### src/rtl/bk_multiword_add_seq_pkg.sv
// Shared constants and types for the multi-word Brent-Kung adder sequencer.
// Build option: ADDSEQ_SUB_EN adds subtract mode (in_sub) and signed overflow (out_ovf).
package bk_seq_pkg;

  localparam int SLICE_W = 8;

  typedef enum logic [1:0] {
    IDLE = 2'd0,
    RUN  = 2'd1,
    DONE = 2'd2
  } seq_state_t;

endpackage

### src/rtl/bk_multiword_add_seq_if.sv
// Request/result bundle for the adder sequencer; master = requester/consumer side, slave = sequencer.
// Build option: ADDSEQ_SUB_EN adds in_sub and out_ovf to the bundle.
interface bk_multiword_add_seq_if import bk_seq_pkg::*; #(
  parameter int WORDS = 4
) ();

  localparam int N = SLICE_W * WORDS;

  logic         in_valid;
  logic         in_ready;
  logic [N-1:0] in_a;
  logic [N-1:0] in_b;
  logic         in_cin;
  logic         out_valid;
  logic         out_ready;
  logic [N-1:0] out_sum;
  logic         out_cout;
  logic         out_zero;
`ifdef ADDSEQ_SUB_EN
  logic         in_sub;
  logic         out_ovf;

  modport master (
    output in_valid, in_a, in_b, in_cin, in_sub, out_ready,
    input  in_ready, out_valid, out_sum, out_cout, out_zero, out_ovf
  );

  modport slave (
    input  in_valid, in_a, in_b, in_cin, in_sub, out_ready,
    output in_ready, out_valid, out_sum, out_cout, out_zero, out_ovf
  );
`else
  modport master (
    output in_valid, in_a, in_b, in_cin, out_ready,
    input  in_ready, out_valid, out_sum, out_cout, out_zero
  );

  modport slave (
    input  in_valid, in_a, in_b, in_cin, out_ready,
    output in_ready, out_valid, out_sum, out_cout, out_zero
  );
`endif

endinterface

### src/rtl/bk_multiword_add_seq_bk.sv
// 8-bit Brent-Kung parallel-prefix adder, purely combinational (a + b + cin).
// Up-sweep builds block generate/propagate pairs, down-sweep fills in the odd prefixes.
module Brent_kung_adder (
  input  logic [7:0] a,
  input  logic [7:0] b,
  input  logic       cin,
  output logic [7:0] sum,
  output logic       cout
);

  logic [7:0] g;
  logic [7:0] p;
  logic       g10, p10, g32, p32, g54, p54, g76, p76;
  logic       g30, p30, g74, p74, g70;
  logic       g20, g40, g50, p50, g60;
  logic [8:0] c;

  assign g = a & b;
  assign p = a ^ b;

  assign g10 = g[1] | (p[1] & g[0]);
  assign p10 = p[1] & p[0];
  assign g32 = g[3] | (p[3] & g[2]);
  assign p32 = p[3] & p[2];
  assign g54 = g[5] | (p[5] & g[4]);
  assign p54 = p[5] & p[4];
  assign g76 = g[7] | (p[7] & g[6]);
  assign p76 = p[7] & p[6];

  assign g30 = g32 | (p32 & g10);
  assign p30 = p32 & p10;
  assign g74 = g76 | (p76 & g54);
  assign p74 = p76 & p54;
  assign g70 = g74 | (p74 & g30);

  // down-sweep: remaining prefixes from the already-built block terms
  assign g20 = g[2] | (p[2] & g10);
  assign g40 = g[4] | (p[4] & g30);
  assign g50 = g54 | (p54 & g30);
  assign p50 = p54 & p30;
  assign g60 = g[6] | (p[6] & g50);

  assign c[0] = cin;
  assign c[1] = g[0] | (p[0] & cin);
  assign c[2] = g10 | (p10 & cin);
  assign c[3] = g20 | (p[2] & p10 & cin);
  assign c[4] = g30 | (p30 & cin);
  assign c[5] = g40 | (p[4] & p30 & cin);
  assign c[6] = g50 | (p50 & cin);
  assign c[7] = g60 | (p[6] & p50 & cin);
  assign c[8] = g70 | (p74 & p30 & cin);

  assign sum  = p ^ c[7:0];
  assign cout = c[8];

endmodule

### src/rtl/bk_multiword_add_seq.sv
// Multi-precision adder: one shared 8-bit Brent-Kung slice, one byte per clk LSB first; result WORDS cycles after accept.
// Build option: ADDSEQ_SUB_EN enables A-B via in_sub and reports signed overflow on out_ovf.
module bk_multiword_add_seq import bk_seq_pkg::*; #(
  parameter int WORDS = 4
) (
  input  logic                   clk,
  input  logic                   rst_n,
  bk_multiword_add_seq_if.slave  bus,
  output logic                   busy
);

  localparam int N    = SLICE_W * WORDS;
  localparam int IDXW = $clog2(WORDS);

  seq_state_t           state_q;
  logic [N-1:0]         a_q;
  logic [N-1:0]         b_q;
  logic [N-1:0]         sum_q;
  logic                 carry_q;
  logic [IDXW-1:0]      idx_q;
  logic                 in_ready_q;
  logic                 out_valid_q;
  logic                 cout_q;
  logic                 zero_q;
  logic                 busy_q;

  logic [SLICE_W-1:0]   slice_a;
  logic [SLICE_W-1:0]   slice_b;
  logic [SLICE_W-1:0]   slice_sum;
  logic                 slice_cout;
  logic                 last_d;
  logic                 zero_d;

`ifdef ADDSEQ_SUB_EN
  logic                 sub_q;
  logic                 ovf_q;
  logic                 ovf_d;
`endif

  assign slice_a = a_q[idx_q*SLICE_W +: SLICE_W];
`ifdef ADDSEQ_SUB_EN
  assign slice_b = b_q[idx_q*SLICE_W +: SLICE_W] ^ {SLICE_W{sub_q}};
`else
  assign slice_b = b_q[idx_q*SLICE_W +: SLICE_W];
`endif

  Brent_kung_adder u_slice (
    .a    (slice_a),
    .b    (slice_b),
    .cin  (carry_q),
    .sum  (slice_sum),
    .cout (slice_cout)
  );

  assign last_d = (idx_q == IDXW'(WORDS - 1));
  // lower bytes are already final when the top byte is being produced
  assign zero_d = (slice_sum == '0) && (sum_q[N-SLICE_W-1:0] == '0);

`ifdef ADDSEQ_SUB_EN
  // carry into the MSB is recovered from the MSB sum bit
  assign ovf_d = (slice_a[SLICE_W-1] ^ slice_b[SLICE_W-1] ^ slice_sum[SLICE_W-1]) ^ slice_cout;
`endif

  always_ff @(posedge clk or negedge rst_n) begin
    if (!rst_n) begin
      state_q     <= IDLE;
      a_q         <= '0;
      b_q         <= '0;
      sum_q       <= '0;
      carry_q     <= 1'b0;
      idx_q       <= '0;
      in_ready_q  <= 1'b0;
      out_valid_q <= 1'b0;
      cout_q      <= 1'b0;
      zero_q      <= 1'b0;
      busy_q      <= 1'b0;
`ifdef ADDSEQ_SUB_EN
      sub_q       <= 1'b0;
      ovf_q       <= 1'b0;
`endif
    end else begin
      case (state_q)
        IDLE: begin
          if (bus.in_valid && in_ready_q) begin
            a_q        <= bus.in_a;
            b_q        <= bus.in_b;
            idx_q      <= '0;
            in_ready_q <= 1'b0;
            busy_q     <= 1'b1;
            state_q    <= RUN;
`ifdef ADDSEQ_SUB_EN
            sub_q      <= bus.in_sub;
            carry_q    <= bus.in_sub ? 1'b1 : bus.in_cin;
`else
            carry_q    <= bus.in_cin;
`endif
          end else begin
            in_ready_q <= 1'b1;
          end
        end

        RUN: begin
          sum_q[idx_q*SLICE_W +: SLICE_W] <= slice_sum;
          carry_q <= slice_cout;
          if (last_d) begin
            cout_q      <= slice_cout;
            zero_q      <= zero_d;
            out_valid_q <= 1'b1;
            state_q     <= DONE;
`ifdef ADDSEQ_SUB_EN
            ovf_q       <= ovf_d;
`endif
          end else begin
            idx_q <= idx_q + IDXW'(1);
          end
        end

        DONE: begin
          if (bus.out_ready) begin
            out_valid_q <= 1'b0;
            in_ready_q  <= 1'b1;
            busy_q      <= 1'b0;
            state_q     <= IDLE;
          end
        end

        default: begin
          state_q <= IDLE;
        end
      endcase
    end
  end

  assign bus.in_ready  = in_ready_q;
  assign bus.out_valid = out_valid_q;
  assign bus.out_sum   = sum_q;
  assign bus.out_cout  = cout_q;
  assign bus.out_zero  = zero_q;
  assign busy          = busy_q;
`ifdef ADDSEQ_SUB_EN
  assign bus.out_ovf   = ovf_q;
`endif

endmodule

### src/flat_wrapper.sv
// flat-port wrapper written by rule: the top's interface ports become plain ports
module bk_multiword_add_seq_flat import bk_seq_pkg::*;
#(
  parameter int WORDS = 4
)
  (clk, rst_n, busy, bus_in_valid, bus_in_a, bus_in_b, bus_in_cin, bus_out_ready, bus_in_ready, bus_out_valid, bus_out_sum, bus_out_cout, bus_out_zero);
  bk_multiword_add_seq_if #(.WORDS(WORDS)) bus_i ();
  input  logic clk;
  input  logic rst_n;
  output logic busy;
  input wire logic [$bits(bus_i.in_valid)-1:0] bus_in_valid;
  input wire logic [$bits(bus_i.in_a)-1:0] bus_in_a;
  input wire logic [$bits(bus_i.in_b)-1:0] bus_in_b;
  input wire logic [$bits(bus_i.in_cin)-1:0] bus_in_cin;
  input wire logic [$bits(bus_i.out_ready)-1:0] bus_out_ready;
  output wire logic [$bits(bus_i.in_ready)-1:0] bus_in_ready;
  output wire logic [$bits(bus_i.out_valid)-1:0] bus_out_valid;
  output wire logic [$bits(bus_i.out_sum)-1:0] bus_out_sum;
  output wire logic [$bits(bus_i.out_cout)-1:0] bus_out_cout;
  output wire logic [$bits(bus_i.out_zero)-1:0] bus_out_zero;
  assign bus_i.in_valid = bus_in_valid;
  assign bus_i.in_a = bus_in_a;
  assign bus_i.in_b = bus_in_b;
  assign bus_i.in_cin = bus_in_cin;
  assign bus_i.out_ready = bus_out_ready;
  assign bus_in_ready = bus_i.in_ready;
  assign bus_out_valid = bus_i.out_valid;
  assign bus_out_sum = bus_i.out_sum;
  assign bus_out_cout = bus_i.out_cout;
  assign bus_out_zero = bus_i.out_zero;
  bk_multiword_add_seq #(.WORDS(WORDS)) u_core (.clk(clk), .rst_n(rst_n), .bus(bus_i), .busy(busy));
endmodule
### config.mk
export PLATFORM = asap7
export DESIGN_NAME = bk_multiword_add_seq_flat
export DESIGN_NICKNAME = d
export VERILOG_FILES = /design/src/rtl/bk_multiword_add_seq_pkg.sv /design/src/rtl/bk_multiword_add_seq_if.sv /design/src/rtl/bk_multiword_add_seq_bk.sv /design/src/rtl/bk_multiword_add_seq.sv /design/src/flat_wrapper.sv
export SDC_FILE = /design/constraint.sdc
export NUM_CORES = 1
export LEC_CHECK = 0
export BUFFER_PORTS_ARGS = -buffer_cell BUFx2_ASAP7_75t_R
export CAP_MARGIN = 0
export CORE_MARGIN = 1
export CORE_UTILIZATION = 46
export CORNER = BC
export DETAILED_ROUTE_END_ITERATION = 7
export MAX_ROUTING_LAYER = M5
export PLACE_DENSITY = 0.71
export SYNTH_ARGS = -nofsm -noshare
export SYNTH_HDL_FRONTEND = slang
export SYNTH_HIERARCHICAL = 1
export SYNTH_MINIMUM_KEEP_SIZE = 0
export SYNTH_SLANG_ARGS = --single-unit
export TNS_END_PERCENT = 20
### constraint.sdc
# times in ps, capacitances in fF
create_clock -name clk -period 370 [get_ports clk]
set_input_delay 55.5 -clock clk [delete_from_list [all_inputs] [get_ports clk]]
set_output_delay 55.5 -clock clk [all_outputs]
set_load 5 [all_outputs]
==> flow_summary_export.csv, run 1 <==
group,metric,value,unit
run_status,status,"complete, no violations",
timing,hold_viol,0,
route,wirelength,1610,um
route,dr.pass1.iters,4,
logic_synthesis,synth_adder_area_share,1.48,%
hold_path,hold_path_class,"in -> reg",
placement,dp.cells,842,
timing,fin_setup_tns,0,ps
clocking,cts_tree,"built",
critical_path,path_cells,"BUFx10, INVx5, OAI21x1, AO21x1, XOR2x1, AND4x2, AO21x1, NOR3x1, FAx1, XNOR2x2, OR4x1, NOR2x1, AND4x1, OA21x2",
critical_path,critPathCaptureType,"flop",
logic_synthesis,async_reset_ff_share,100,%
logic_synthesis,syn-cell-area,81.8,um^2
global_routing,grt_max_degree,57,
cells_and_area,regArea,40.2,um^2
route,drt-wirelength-per-cell,1.87,um
timing,clock.fmax,2.77,GHz
logic_synthesis,yosysMostFrequentCell,"DFFASRHQNx1",
global_routing,gr-total-overflow,0,
logic_synthesis,synth.ff_latch_count,106,
cells_and_area,stdcell_count,858,
global_routing,grtUsageTotal,11.4,%
cells_and_area,fill_cells,920,
timing,maxSlewHeadroom,38.6,%
timing,worst_pin_slew,196,ps
logic_synthesis,yosys_warnings,34,
cells_and_area,layout-drive-gt1-share,33.9,%
critical_path,cp_slowest_cell,"DFFASRHQNx1",
die,core,176,um^2
global_routing,grt_use_m4,2.21,%
logic_synthesis,yosysTopAreaCell,"DFFASRHQNx1",
run,maxCapViolations,0,
die,die_x,15.3,um
critical_path,cp_max_fo,29,
global_routing,use_m2,20.4,%
route,route.detailed.drc,0,
logic_synthesis,syn_avg_cell_area,0.147,um^2
logic_synthesis,synthFlopType,"DFFASRHQNx1",
global_routing,grt_pass1_vias,5320,
cells_and_area,multi_input_area,34.6,um^2
critical_path,arrival,398,ps
timing,slew_violations,0,
critical_path,path_common_cell,"AO21x1",
clocking,cts_sinks,106,
logic_synthesis,seq_area_frac_synth,49.1,%
logic_synthesis,netlist_top_cells_count,"106 x DFFASRHQNx1, 66 x NOR2x1, 65 x INVx1",
clocking,clk_pin_slew_worst_paths,23,ps
critical_path,timing.critical_path.buf_inv,2,
placement,gp_congestion,0.631,
logic_synthesis,synth_compound_area_share,20.7,%
logic_synthesis,syn_inst,555,
critical_path,cpLargestDelayFamily,"simple AND/OR/NAND/NOR gates",
global_routing,grt-busiest-layer,"M2",
clocking,max-clock-path-buffers,2,
timing,rsz0062_at_grt,"no",
die,initial_utilization,46.5,%
critical_path,start_kind,"flop",
timing,setup_viol,0,
logic_synthesis,yosysTopAreaCellShare,49.1,%
die,die_h,15.3,um
critical_path,critPathMaxStageDelay,48,ps
die,pin_count,106,
logic_synthesis,synth_comb_area_leader,"compound AO/OA/AOI/OAI gates",
clocking,clockRootBuffer,"BUFx4",
clocking,clk_latency,51,ps
placement,dpl.hpwl,1250,um
route,drt_iter0_markers,241,
route,vias_per_cell,6.36,
logic_synthesis,synth_xor_area_share,2.03,%
route,ant_nets,0,
critical_path,worstPathRequired,407,ps
timing,post-route-min-period,361,ps
critical_path,critical_path_class,"reg -> reg",
cells_and_area,antenna_cells,0,
logic_synthesis,synthSimpleGateAreaFrac,18.1,%
global_routing,grt_pass1_wl,2600,um
route,via_count,5457,
timing,finalCritPeriodShare,97.5,%
die,row_count,49,
logic_synthesis,yosysUniqueCellTypes,37,
global_routing,use_m3,17.2,%
cells_and_area,final_nets,828,
die,die_area,235,um^2
timing,finClkSkew,4.53,ps
placement,placement.io_buffers,105,
logic_synthesis,synth_area_leaders,"DFFASRHQNx1 49%, NOR2x1 7.1%, AO21x1 5.9%, NAND2x1 5.5%, OA21x2 4.4%",
clocking,h-tree-depth,3,
clocking,cts_buffers,9,
cells_and_area,area_delta_synth_final,17.7,%
-- layer usage --
metal | up-vias | part of all wire [%] | wire, um
M3 | 332 | 50 | 795
M1 | 2081 | - | -
M4 | 53 | 8.4 | 135
M6 | 0 | 0 | 0
M5 | 0 | 3.9 | 63
M2 | 2991 | 38 | 610
M7 | - | 0 | 0
-- through the flow --
stage               utilization, %  setup slack, ps  hold slack, ps  cell area (um^2)
floorplan                        -             3.36            37.1              86.4
global placement              53.7             17.8            38.3              94.4
detailed placement            53.7             9.89            38.8              94.4
CTS                           54.7             5.81            12.7              96.2
global route                  54.8             2.21            10.4              96.3
finish                        54.8             9.21            14.5              96.3
-- what timing repair did --
item	CTS	global route
hold buffers	0	0
endpoints found under the setup margin	0	1
gates resized for setup	0	5
endpoints found under the hold margin	0	0
setup buffers	0	0
-- sequential cells by signal, summed over array words and instances, names as in the netlist, 2 cells and up --
register            count
u_core/a_q             32
u_core/b_q             32
u_core/bus.out_sum     32
u_core/idx_q            2
u_core/state_q          2
-- kinds of logic (layout without fill, tap and decap cells) --
| kind of cell | count (synthesis) | in the layout |
|---|---|---|
| AO/OA/AOI/OAI | 164 | 164 |
| AND/OR/NAND/NOR | 164 | 164 |
| flip-flops | 106 | 106 |
| buffers and inverters | 103 | 203 |
| XOR/XNOR | 10 | 10 |
| adder cells (fa/ha/maj) | 7 | 7 |
| other | 1 | 106 |
-- placed cells by master, fill, tap and decap left out, types with 3 or more instances in the layout --
| master | synthesis | layout |
|---|---|---|
| DFFASRHQNx1 | 106 | 106 |
| TIEHIx1 | 1 | 106 |
| BUFx2 | 10 | 105 |
| NOR2x1 | 66 | 66 |
| INVx1 | 65 | 64 |
| AO21x1 | 55 | 53 |
| NAND2x1 | 51 | 51 |
| OA21x2 | 35 | 35 |
| AO21x2 | 30 | 32 |
| OAI21x1 | 19 | 19 |
| OR2x2 | 17 | 17 |
| OA211x2 | 17 | 17 |
| BUFx3 | 15 | 11 |
| BUFx4 | 0 | 9 |
| OR4x1 | 8 | 8 |
| AND4x1 | 7 | 6 |
| AND3x1 | 5 | 5 |
| INVx3 | 1 | 4 |
| AOI21x1 | 4 | 4 |
| XOR2x1 | 4 | 4 |
| XNOR2x2 | 4 | 4 |
| FAx1 | 4 | 4 |
| INVx5 | 0 | 3 |
| AND5x1 | 3 | 3 |
| MAJx2 | 3 | 3 |
-- cell type report --
class | instances | area share (%)
Inverter | 68 | 3.21
Clock inverter | 5 | 0.439
Clock buffer | 11 | 1.38
Timing Repair Buffer | 119 | 9.47
Multi-Input combinational cell | 345 | 36.0
Sequential cell | 106 | 41.7
Tap cell | 98 | 2.97
Tie cell | 106 | 4.82
-- worst register-to-register path, stage by stage, from the launching register on --
cell         delay, ps
DFFASRHQNx1         48
BUFx10              25
INVx5               23
OAI21x1             17
AO21x1              27
XOR2x1              22
AND4x2              31
AO21x1              18
NOR3x1              13
FAx1                21
XNOR2x2             30
OR4x1               28
NOR2x1               9
AND4x1              22
OA21x2              16
-- worst paths after layout --
path | startpoint | endpoint | slack [ps] | cells after the start
min in group asynchronous | rst_n | u_core/bus.out_sum[14]$_DFFE_PN0P_ | 36 | 1
setup reg to reg | u_core/idx_q[1]$_DFFE_PN0P_ | u_core/bus.out_zero$_DFFE_PN0P_ | 9 | 14
hold / removal | bus_in_b[20] | u_core/b_q[20]$_DFFE_PN0P_ | 15 | 2
setup / recovery | u_core/idx_q[1]$_DFFE_PN0P_ | u_core/bus.out_zero$_DFFE_PN0P_ | 9 | 14
hold reg to reg | u_core/bus.out_valid$_DFFE_PN0P_ | u_core/bus.out_valid$_DFFE_PN0P_ | 38 | 1
max in group asynchronous | rst_n | u_core/b_q[14]$_DFFE_PN0P_ | 250 | 2
Power of run 1 is not shown: default switching activity piles up to over one toggle a cycle in this logic, so the estimate is an artifact.
==> run 2, diff against run 1 <==
- RECOVER_POWER: unset -> 25
==> run 2 against run 1 <==
Non-clock buffer count unchanged. Register-to-register slack about the same. Final cell count unchanged. Wire length about the same. Critical path type unchanged. Highest routed layer unchanged.
==> flow_summary_export.csv, run 2 (synthesis gave the netlist of run 1 again) <==
group,metric,value,unit
route,drt-m2-wl,609,um
cells_and_area,layout-drive-gt1-share,33.9,%
die,initial_utilization,46.5,%
cells_and_area,final_cell_mix,"106 x BUFx2, 106 x DFFASRHQNx1, 106 x TIEHIx1",
run,maxCapViolations,0,
critical_path,rrSetupSlack,9,ps
timing,post-route-min-period,361,ps
timing,finalCritPeriodShare,97.6,%
critical_path,critPathCaptureType,"flop",
route,dr_wl_m4,137,um
route,wl_m3,796,um
critical_path,start_kind,"flop",
critical_path,cp_max_fo,29,
route,route.detailed.drc,0,
timing,worst_pin_slew,194,ps
route,dr.pass1.iters,4,
clocking,clockRootBuffer,"BUFx4",
hold_path,hold_path_class,"in -> reg",
global_routing,grtUsageTotal,11.4,%
placement,gp_congestion,0.631,
timing,setup_viol,0,
clocking,clk_latency,51,ps
critical_path,critPathMaxStageDelay,48,ps
cells_and_area,final_nets,828,
clocking,cts_buffers,9,
clocking,cts_sinks,106,
critical_path,worstPathRequired,407,ps
route,wirelength,1610,um
global_routing,grt_pass1_vias,5320,
placement,dp.cells,842,
route,ant_nets,0,
critical_path,timing.critical_path.buf_inv,2,
global_routing,grt_max_degree,57,
critical_path,cp.depth,14,
timing,hold_viol,0,
die,row_count,49,
cells_and_area,fill_cells,921,
critical_path,path_cells,"BUFx10, INVx5, OAI21x1, AO21x1, XOR2x1, AND4x2, AO21x1, NOR3x1, FAx1, XNOR2x2, OR4x1, NOR2x1, AND4x1, OA21x2",
clocking,post-cts-setup-buffers,0,
critical_path,path_common_cell,"AO21x1",
run_status,status,"complete, no violations",
global_routing,grt_pass1_wl,2600,um
timing,maxSlewHeadroom,39.3,%
critical_path,arrival,398,ps
cells_and_area,antenna_cells,0,
cells_and_area,stdcell_count,858,
route,drt-wirelength-per-cell,1.87,um
placement,placement.io_buffers,105,
critical_path,timing.critical_path.from,"u_core/idx_q[1]$_DFFE_PN0P_",
clocking,max-clock-path-buffers,2,
critical_path,cpLargestDelayFamily,"simple AND/OR/NAND/NOR gates",
route,drt_iter0_markers,241,
timing,slew_violations,0,
placement,placed_area,94.4,um^2
die,die_area,235,um^2
critical_path,critical_path_class,"reg -> reg",
die,pin_count,106,
route,vias_per_cell,6.37,
placement,dpl.hpwl,1250,um
critical_path,endpoint,"u_core/bus.out_zero$_DFFE_PN0P_",
critical_path,timing.rr.end,"u_core/bus.out_zero$_DFFE_PN0P_",
timing,rsz0062_at_grt,"no",
die,core,176,um^2
timing,finClkSkew,4.54,ps
timing,clock.fmax,2.77,GHz
global_routing,gr-total-overflow,0,
die,die_x,15.3,um
critical_path,reg2reg_depth,14,
timing,fin_setup_tns,0,ps
cells_and_area,area_delta_synth_final,17.6,%
die,die_h,15.3,um
critical_path,cp_slowest_cell,"DFFASRHQNx1",
timing,holdWs,14.5,ps
critical_path,r2r_start,"u_core/idx_q[1]$_DFFE_PN0P_",
clocking,clk_pin_slew_worst_paths,23,ps
clocking,cts_tree,"built",
route,topRoutingLayerUsed,"M5",
cells_and_area,final_cell_area,96.2,um^2
route,via_count,5463,
clocking,h-tree-depth,3,
## run 2: cell types whose count changed in the layout (fill, tap and decap cells not counted)
cell    before  now
BUFx6f       2    1
BUFx2      105  106
## run 2: worst min-delay path by stage
stage / to / start / slack [ps] / cells after the start
3_3_place_gp: u_core/bus.out_valid$_DFFE_PN0P_ / u_core/bus.out_valid$_DFFE_PN0P_ / 38 / 1
5_1_grt: u_core/b_q[11]$_DFFE_PN0P_ / bus_in_b[11] / 10 / 2
2_1_floorplan: u_core/bus.out_valid$_DFFE_PN0P_ / u_core/bus.out_valid$_DFFE_PN0P_ / 37 / 1
3_5_place_dp: u_core/bus.out_valid$_DFFE_PN0P_ / u_core/bus.out_valid$_DFFE_PN0P_ / 39 / 1
6_report: u_core/b_q[20]$_DFFE_PN0P_ / bus_in_b[20] / 15 / 2
4_1_cts: u_core/b_q[9]$_DFFE_PN0P_ / bus_in_b[9] / 13 / 2
## run 2: area by class of cell
type | count | area (um^2) | area share, %
well taps | 98 | 2.86 | 2.97
clock buffers | 11 | 1.33 | 1.38
tie cells | 106 | 4.64 | 4.82
multi-input cells | 345 | 34.6 | 36.0
flip-flops and latches | 106 | 40.2 | 41.8
inverters | 68 | 3.09 | 3.21
clock inverters | 5 | 0.423 | 0.440
repair buffers | 119 | 9.04 | 9.40
## run 2: metrics by stage
stage | utilization, % | worst slack, ps
final | 54.7 | 9.02
after global routing | 54.7 | 2.21
after CTS | 54.7 | 5.81
after detailed placement | 53.7 | 9.89
after global placement | 53.7 | 17.8
after floorplan | - | 3.36
## run 2: metal layers
metal / up-vias / GRT usage (%)
M1: 2081 / -
M2: 2995 / 20.4
M3: 334 / 17.2
M4: 53 / 2.21
M5: 0 / 3.06
M6: 0 / -
M7: - / -
## run 2: timing repair
action	in CTS	in global routing
hold endpoints to repair	0	0
endpoints found under the setup margin	0	1
resized for setup	0	5
hold buffers	0	0
Power of run 2 is left out for the same reason.
==> run 3, diff against run 2 <==
- ABC_AREA: unset -> 1
==> run 3 against run 2 <==
Clock skew about the same. Design area up 2.5%. Synthesized cell count increased by 12%. Via count rose by 8.3%. Final cell count is 7.2% higher.
==> flow_summary_export.csv, run 3 <==
group,metric,value,unit
run_status,status,"complete, no violations",
critical_path,cp_slowest_cell,"FAx1",
power,switchingPower,1.43,mW
cells_and_area,multi_input_area,35.5,um^2
critical_path,path_cells,"BUFx3, NOR2x2, AO22x1, AO21x1, XOR2x2, NAND2x2, OAI21x1, INVx1, FAx1, INVx1, NOR2x1, AO21x1",
critical_path,start_kind,"flop",
critical_path,cpLargestDelayFamily,"compound AO/OA/AOI/OAI gates",
global_routing,grt_max_degree,50,
logic_synthesis,syn-cell-area,83.8,um^2
logic_synthesis,netlist_top_cells_count,"126 x AO21x1, 112 x INVx1, 106 x DFFASRHQNx1",
global_routing,gr-total-overflow,0,
critical_path,critPathCaptureType,"flop",
cells_and_area,final_cell_mix,"126 x AO21x1, 112 x INVx1, 108 x BUFx2",
clocking,post-cts-setup-buffers,0,
hold_path,min_from,"bus_in_a[11]",
clocking,clk_latency,51,ps
clocking,clockRootBuffer,"BUFx4",
route,dr.pass1.iters,3,
power,power_per_cell_area,30600,nW/um^2
route,topRoutingLayerUsed,"M5",
critical_path,arrival,400,ps
route,drt-wirelength-per-cell,1.87,um
logic_synthesis,syn_avg_cell_area,0.135,um^2
logic_synthesis,yosysMostFrequentCell,"AO21x1",
timing,post-route-min-period,353,ps
critical_path,cp_max_fo,20,
placement,gp_congestion,0.630,
timing,slew_violations,0,
critical_path,critPathMaxStageDelay,57,ps
hold_path,holdPathEnd,"u_core/a_q[11]$_DFFE_PN0P_",
route,drt_iter0_markers,64,
cells_and_area,final_common_cell,"AO21x1",
timing,setup_viol,0,
power,intPower,1.59,mW
timing,worst_pin_slew,170,ps
placement,placed_area,96.8,um^2
die,die_x,15.5,um
cells_and_area,layout-drive-gt1-share,21.7,%
logic_synthesis,yosysUniqueCellTypes,30,
logic_synthesis,synthFlopType,"DFFASRHQNx1",
hold_path,hold_depth,2,
run,maxCapViolations,0,
die,die_h,15.5,um
critical_path,worstPathRequired,417,ps
cells_and_area,area_delta_synth_final,17.6,%
clocking,h-tree-depth,3,
route,drt-m2-wl,653,um
route,route.detailed.drc,0,
clocking,clk_pin_slew_worst_paths,24,ps
timing,rsz0062_at_grt,"no",
power,p_sw_share,47.3,%
placement,dpl.hpwl,1350,um
power,peakVddDrop,8770,uV
logic_synthesis,synth_area_leaders,"DFFASRHQNx1 48%, AO21x1 13%, NOR2x1 8.2%, INVx1 5.8%, AND3x1 5.3%",
critical_path,cp.depth,12,
global_routing,grt_pass1_vias,5611,
timing,maxSlewHeadroom,46.8,%
route,wirelength,1720,um
cells_and_area,fill_cells,961,
die,initial_utilization,47.1,%
logic_synthesis,yosysTopAreaCellShare,47.9,%
timing,finalCritPeriodShare,95.5,%
clocking,cts_buffers,9,
cells_and_area,final_nets,890,
placement,placement.io_buffers,105,
critical_path,timing.rr.end,"u_core/bus.out_sum[4]$_DFFE_PN0P_",
logic_synthesis,yosysTopAreaCell,"DFFASRHQNx1",
critical_path,timing.critical_path.buf_inv,3,
die,pin_count,106,
timing,finClkSkew,4.54,ps
logic_synthesis,async_reset_ff_share,100,%
critical_path,rrSetupSlack,17,ps
hold_path,hold_path_class,"in -> reg",
route,via_count,5918,
timing,clock.fmax,2.83,GHz
power,p_comb_share,63.8,%
clocking,ctsResizeCount,0,
clocking,cts_sinks,106,
die,die_area,240,um^2
route,vias_per_cell,6.43,
global_routing,grtUsageTotal,11.6,%
timing,fin_setup_tns,0,ps
route,ant_nets,0,
logic_synthesis,yosys_warnings,34,
cells_and_area,final_cell_area,98.6,um^2
logic_synthesis,seq_area_frac_synth,47.9,%
cells_and_area,regArea,40.2,um^2
clocking,max-clock-path-buffers,2,
route,dr_wl_m4,136,um
die,row_count,49,
logic_synthesis,synth.ff_latch_count,106,
critical_path,reg2reg_depth,12,
logic_synthesis,syn_inst,620,
die,core,178,um^2
placement,dp.cells,904,
critical_path,r2r_start,"u_core/idx_q[0]$_DFFE_PN0P_",
power,power_leakage,43.9,nW
power,p_seq_share,27.6,%
clocking,cts_tree,"built",
route,wl_m3,876,um
global_routing,grt_pass1_wl,2790,um
cells_and_area,antenna_cells,0,
timing,hold_viol,0,
cells_and_area,stdcell_count,920,
critical_path,critical_path_class,"reg -> reg",
clocking,cts-hold-fix-buffers,0,
power,clkPwrFrac,8.6,%
-- run 3: changes by cell type after synthesis, moves of 10 or more --
cell / before / now
AND3x1: 5 / 51
OA21x2: 35 / 4
XOR2x2: 2 / 12
AO21x2: 30 / 4
NOR2x1: 66 / 79
AO21x1: 55 / 126
INVx1: 65 / 112
OR2x2: 17 / 3
OA211x2: 17 / 0
NAND2x1: 51 / 24
AO22x1: 0 / 15
-- run 3: layout make-up --
cell class,count,share of cell area [%]
tie,106,4.70
sequential,106,40.8
inverter,118,5.40
timing repair buffer,112,8.36
clock inverter,3,0.237
multi-input combinational,364,36.0
clock buffer,13,1.66
tap,98,2.90
-- run 3: worst max-delay path by stage --
| stage | startpoint | endpoint |
|---|---|---|
| 2_1_floorplan | u_core/idx_q[0]$_DFFE_PN0P_ | u_core/bus.out_zero$_DFFE_PN0P_ |
| 4_1_cts | u_core/idx_q[0]$_DFFE_PN0P_ | u_core/bus.out_sum[12]$_DFFE_PN0P_ |
| 3_5_place_dp | u_core/idx_q[0]$_DFFE_PN0P_ | u_core/bus.out_sum[12]$_DFFE_PN0P_ |
| 6_report | u_core/idx_q[0]$_DFFE_PN0P_ | u_core/bus.out_sum[4]$_DFFE_PN0P_ |
| 5_1_grt | u_core/idx_q[0]$_DFFE_PN0P_ | u_core/bus.out_sum[12]$_DFFE_PN0P_ |
| 3_3_place_gp | u_core/idx_q[0]$_DFFE_PN0P_ | u_core/bus.out_sum[12]$_DFFE_PN0P_ |
-- run 3: cells by family after synthesis --
family	after synthesis	share of synthesized area (%)
AND/OR/NAND/NOR	182	20.2
buffers and inverters	149	9.67
AO/OA/AOI/OAI	166	18.9
adder cells (fa/ha/maj)	4	0.974
other	1	0.0522
XOR/XNOR	12	2.30
flip-flops	106	47.9
-- run 3: power groups by stage --
stage / combinational (mW) / sequential (mW) / clock (mW)
after global routing: 2.01 / 0.845 / 0.272
final: 1.93 / 0.834 / 0.260
after floorplan: 1.71 / 0.830 / 0
after global placement: 1.90 / 0.846 / 0
after CTS: 1.93 / 0.835 / 0.261
after detailed placement: 1.93 / 0.850 / 0
-- run 3: per-layer routing --
metal | up-vias | track usage (%)
M1 | 2237 | -
M2 | 3283 | 20.3
M6 | 0 | -
M7 | - | -
M3 | 338 | 18.5
M5 | 0 | 2.34
M4 | 60 | 2.37
-- run 3: through the flow --
| step | utilization (%) | worst slack [ps] | total power, mW | hold WS [ps] |
|---|---|---|---|---|
| after floorplan | - | 39.8 | 2.54 | 37.1 |
| after global placement | 54.4 | 26.9 | 2.75 | 38.9 |
| after detailed placement | 54.4 | 20.4 | 2.78 | 39.6 |
| after CTS | 55.5 | 16.8 | 3.03 | 13.6 |
| after global routing | 55.4 | 0.736 | 3.13 | 11.8 |
| final | 55.4 | 16.5 | 3.02 | 14.2 |
Power figures use the tool's default switching activity.
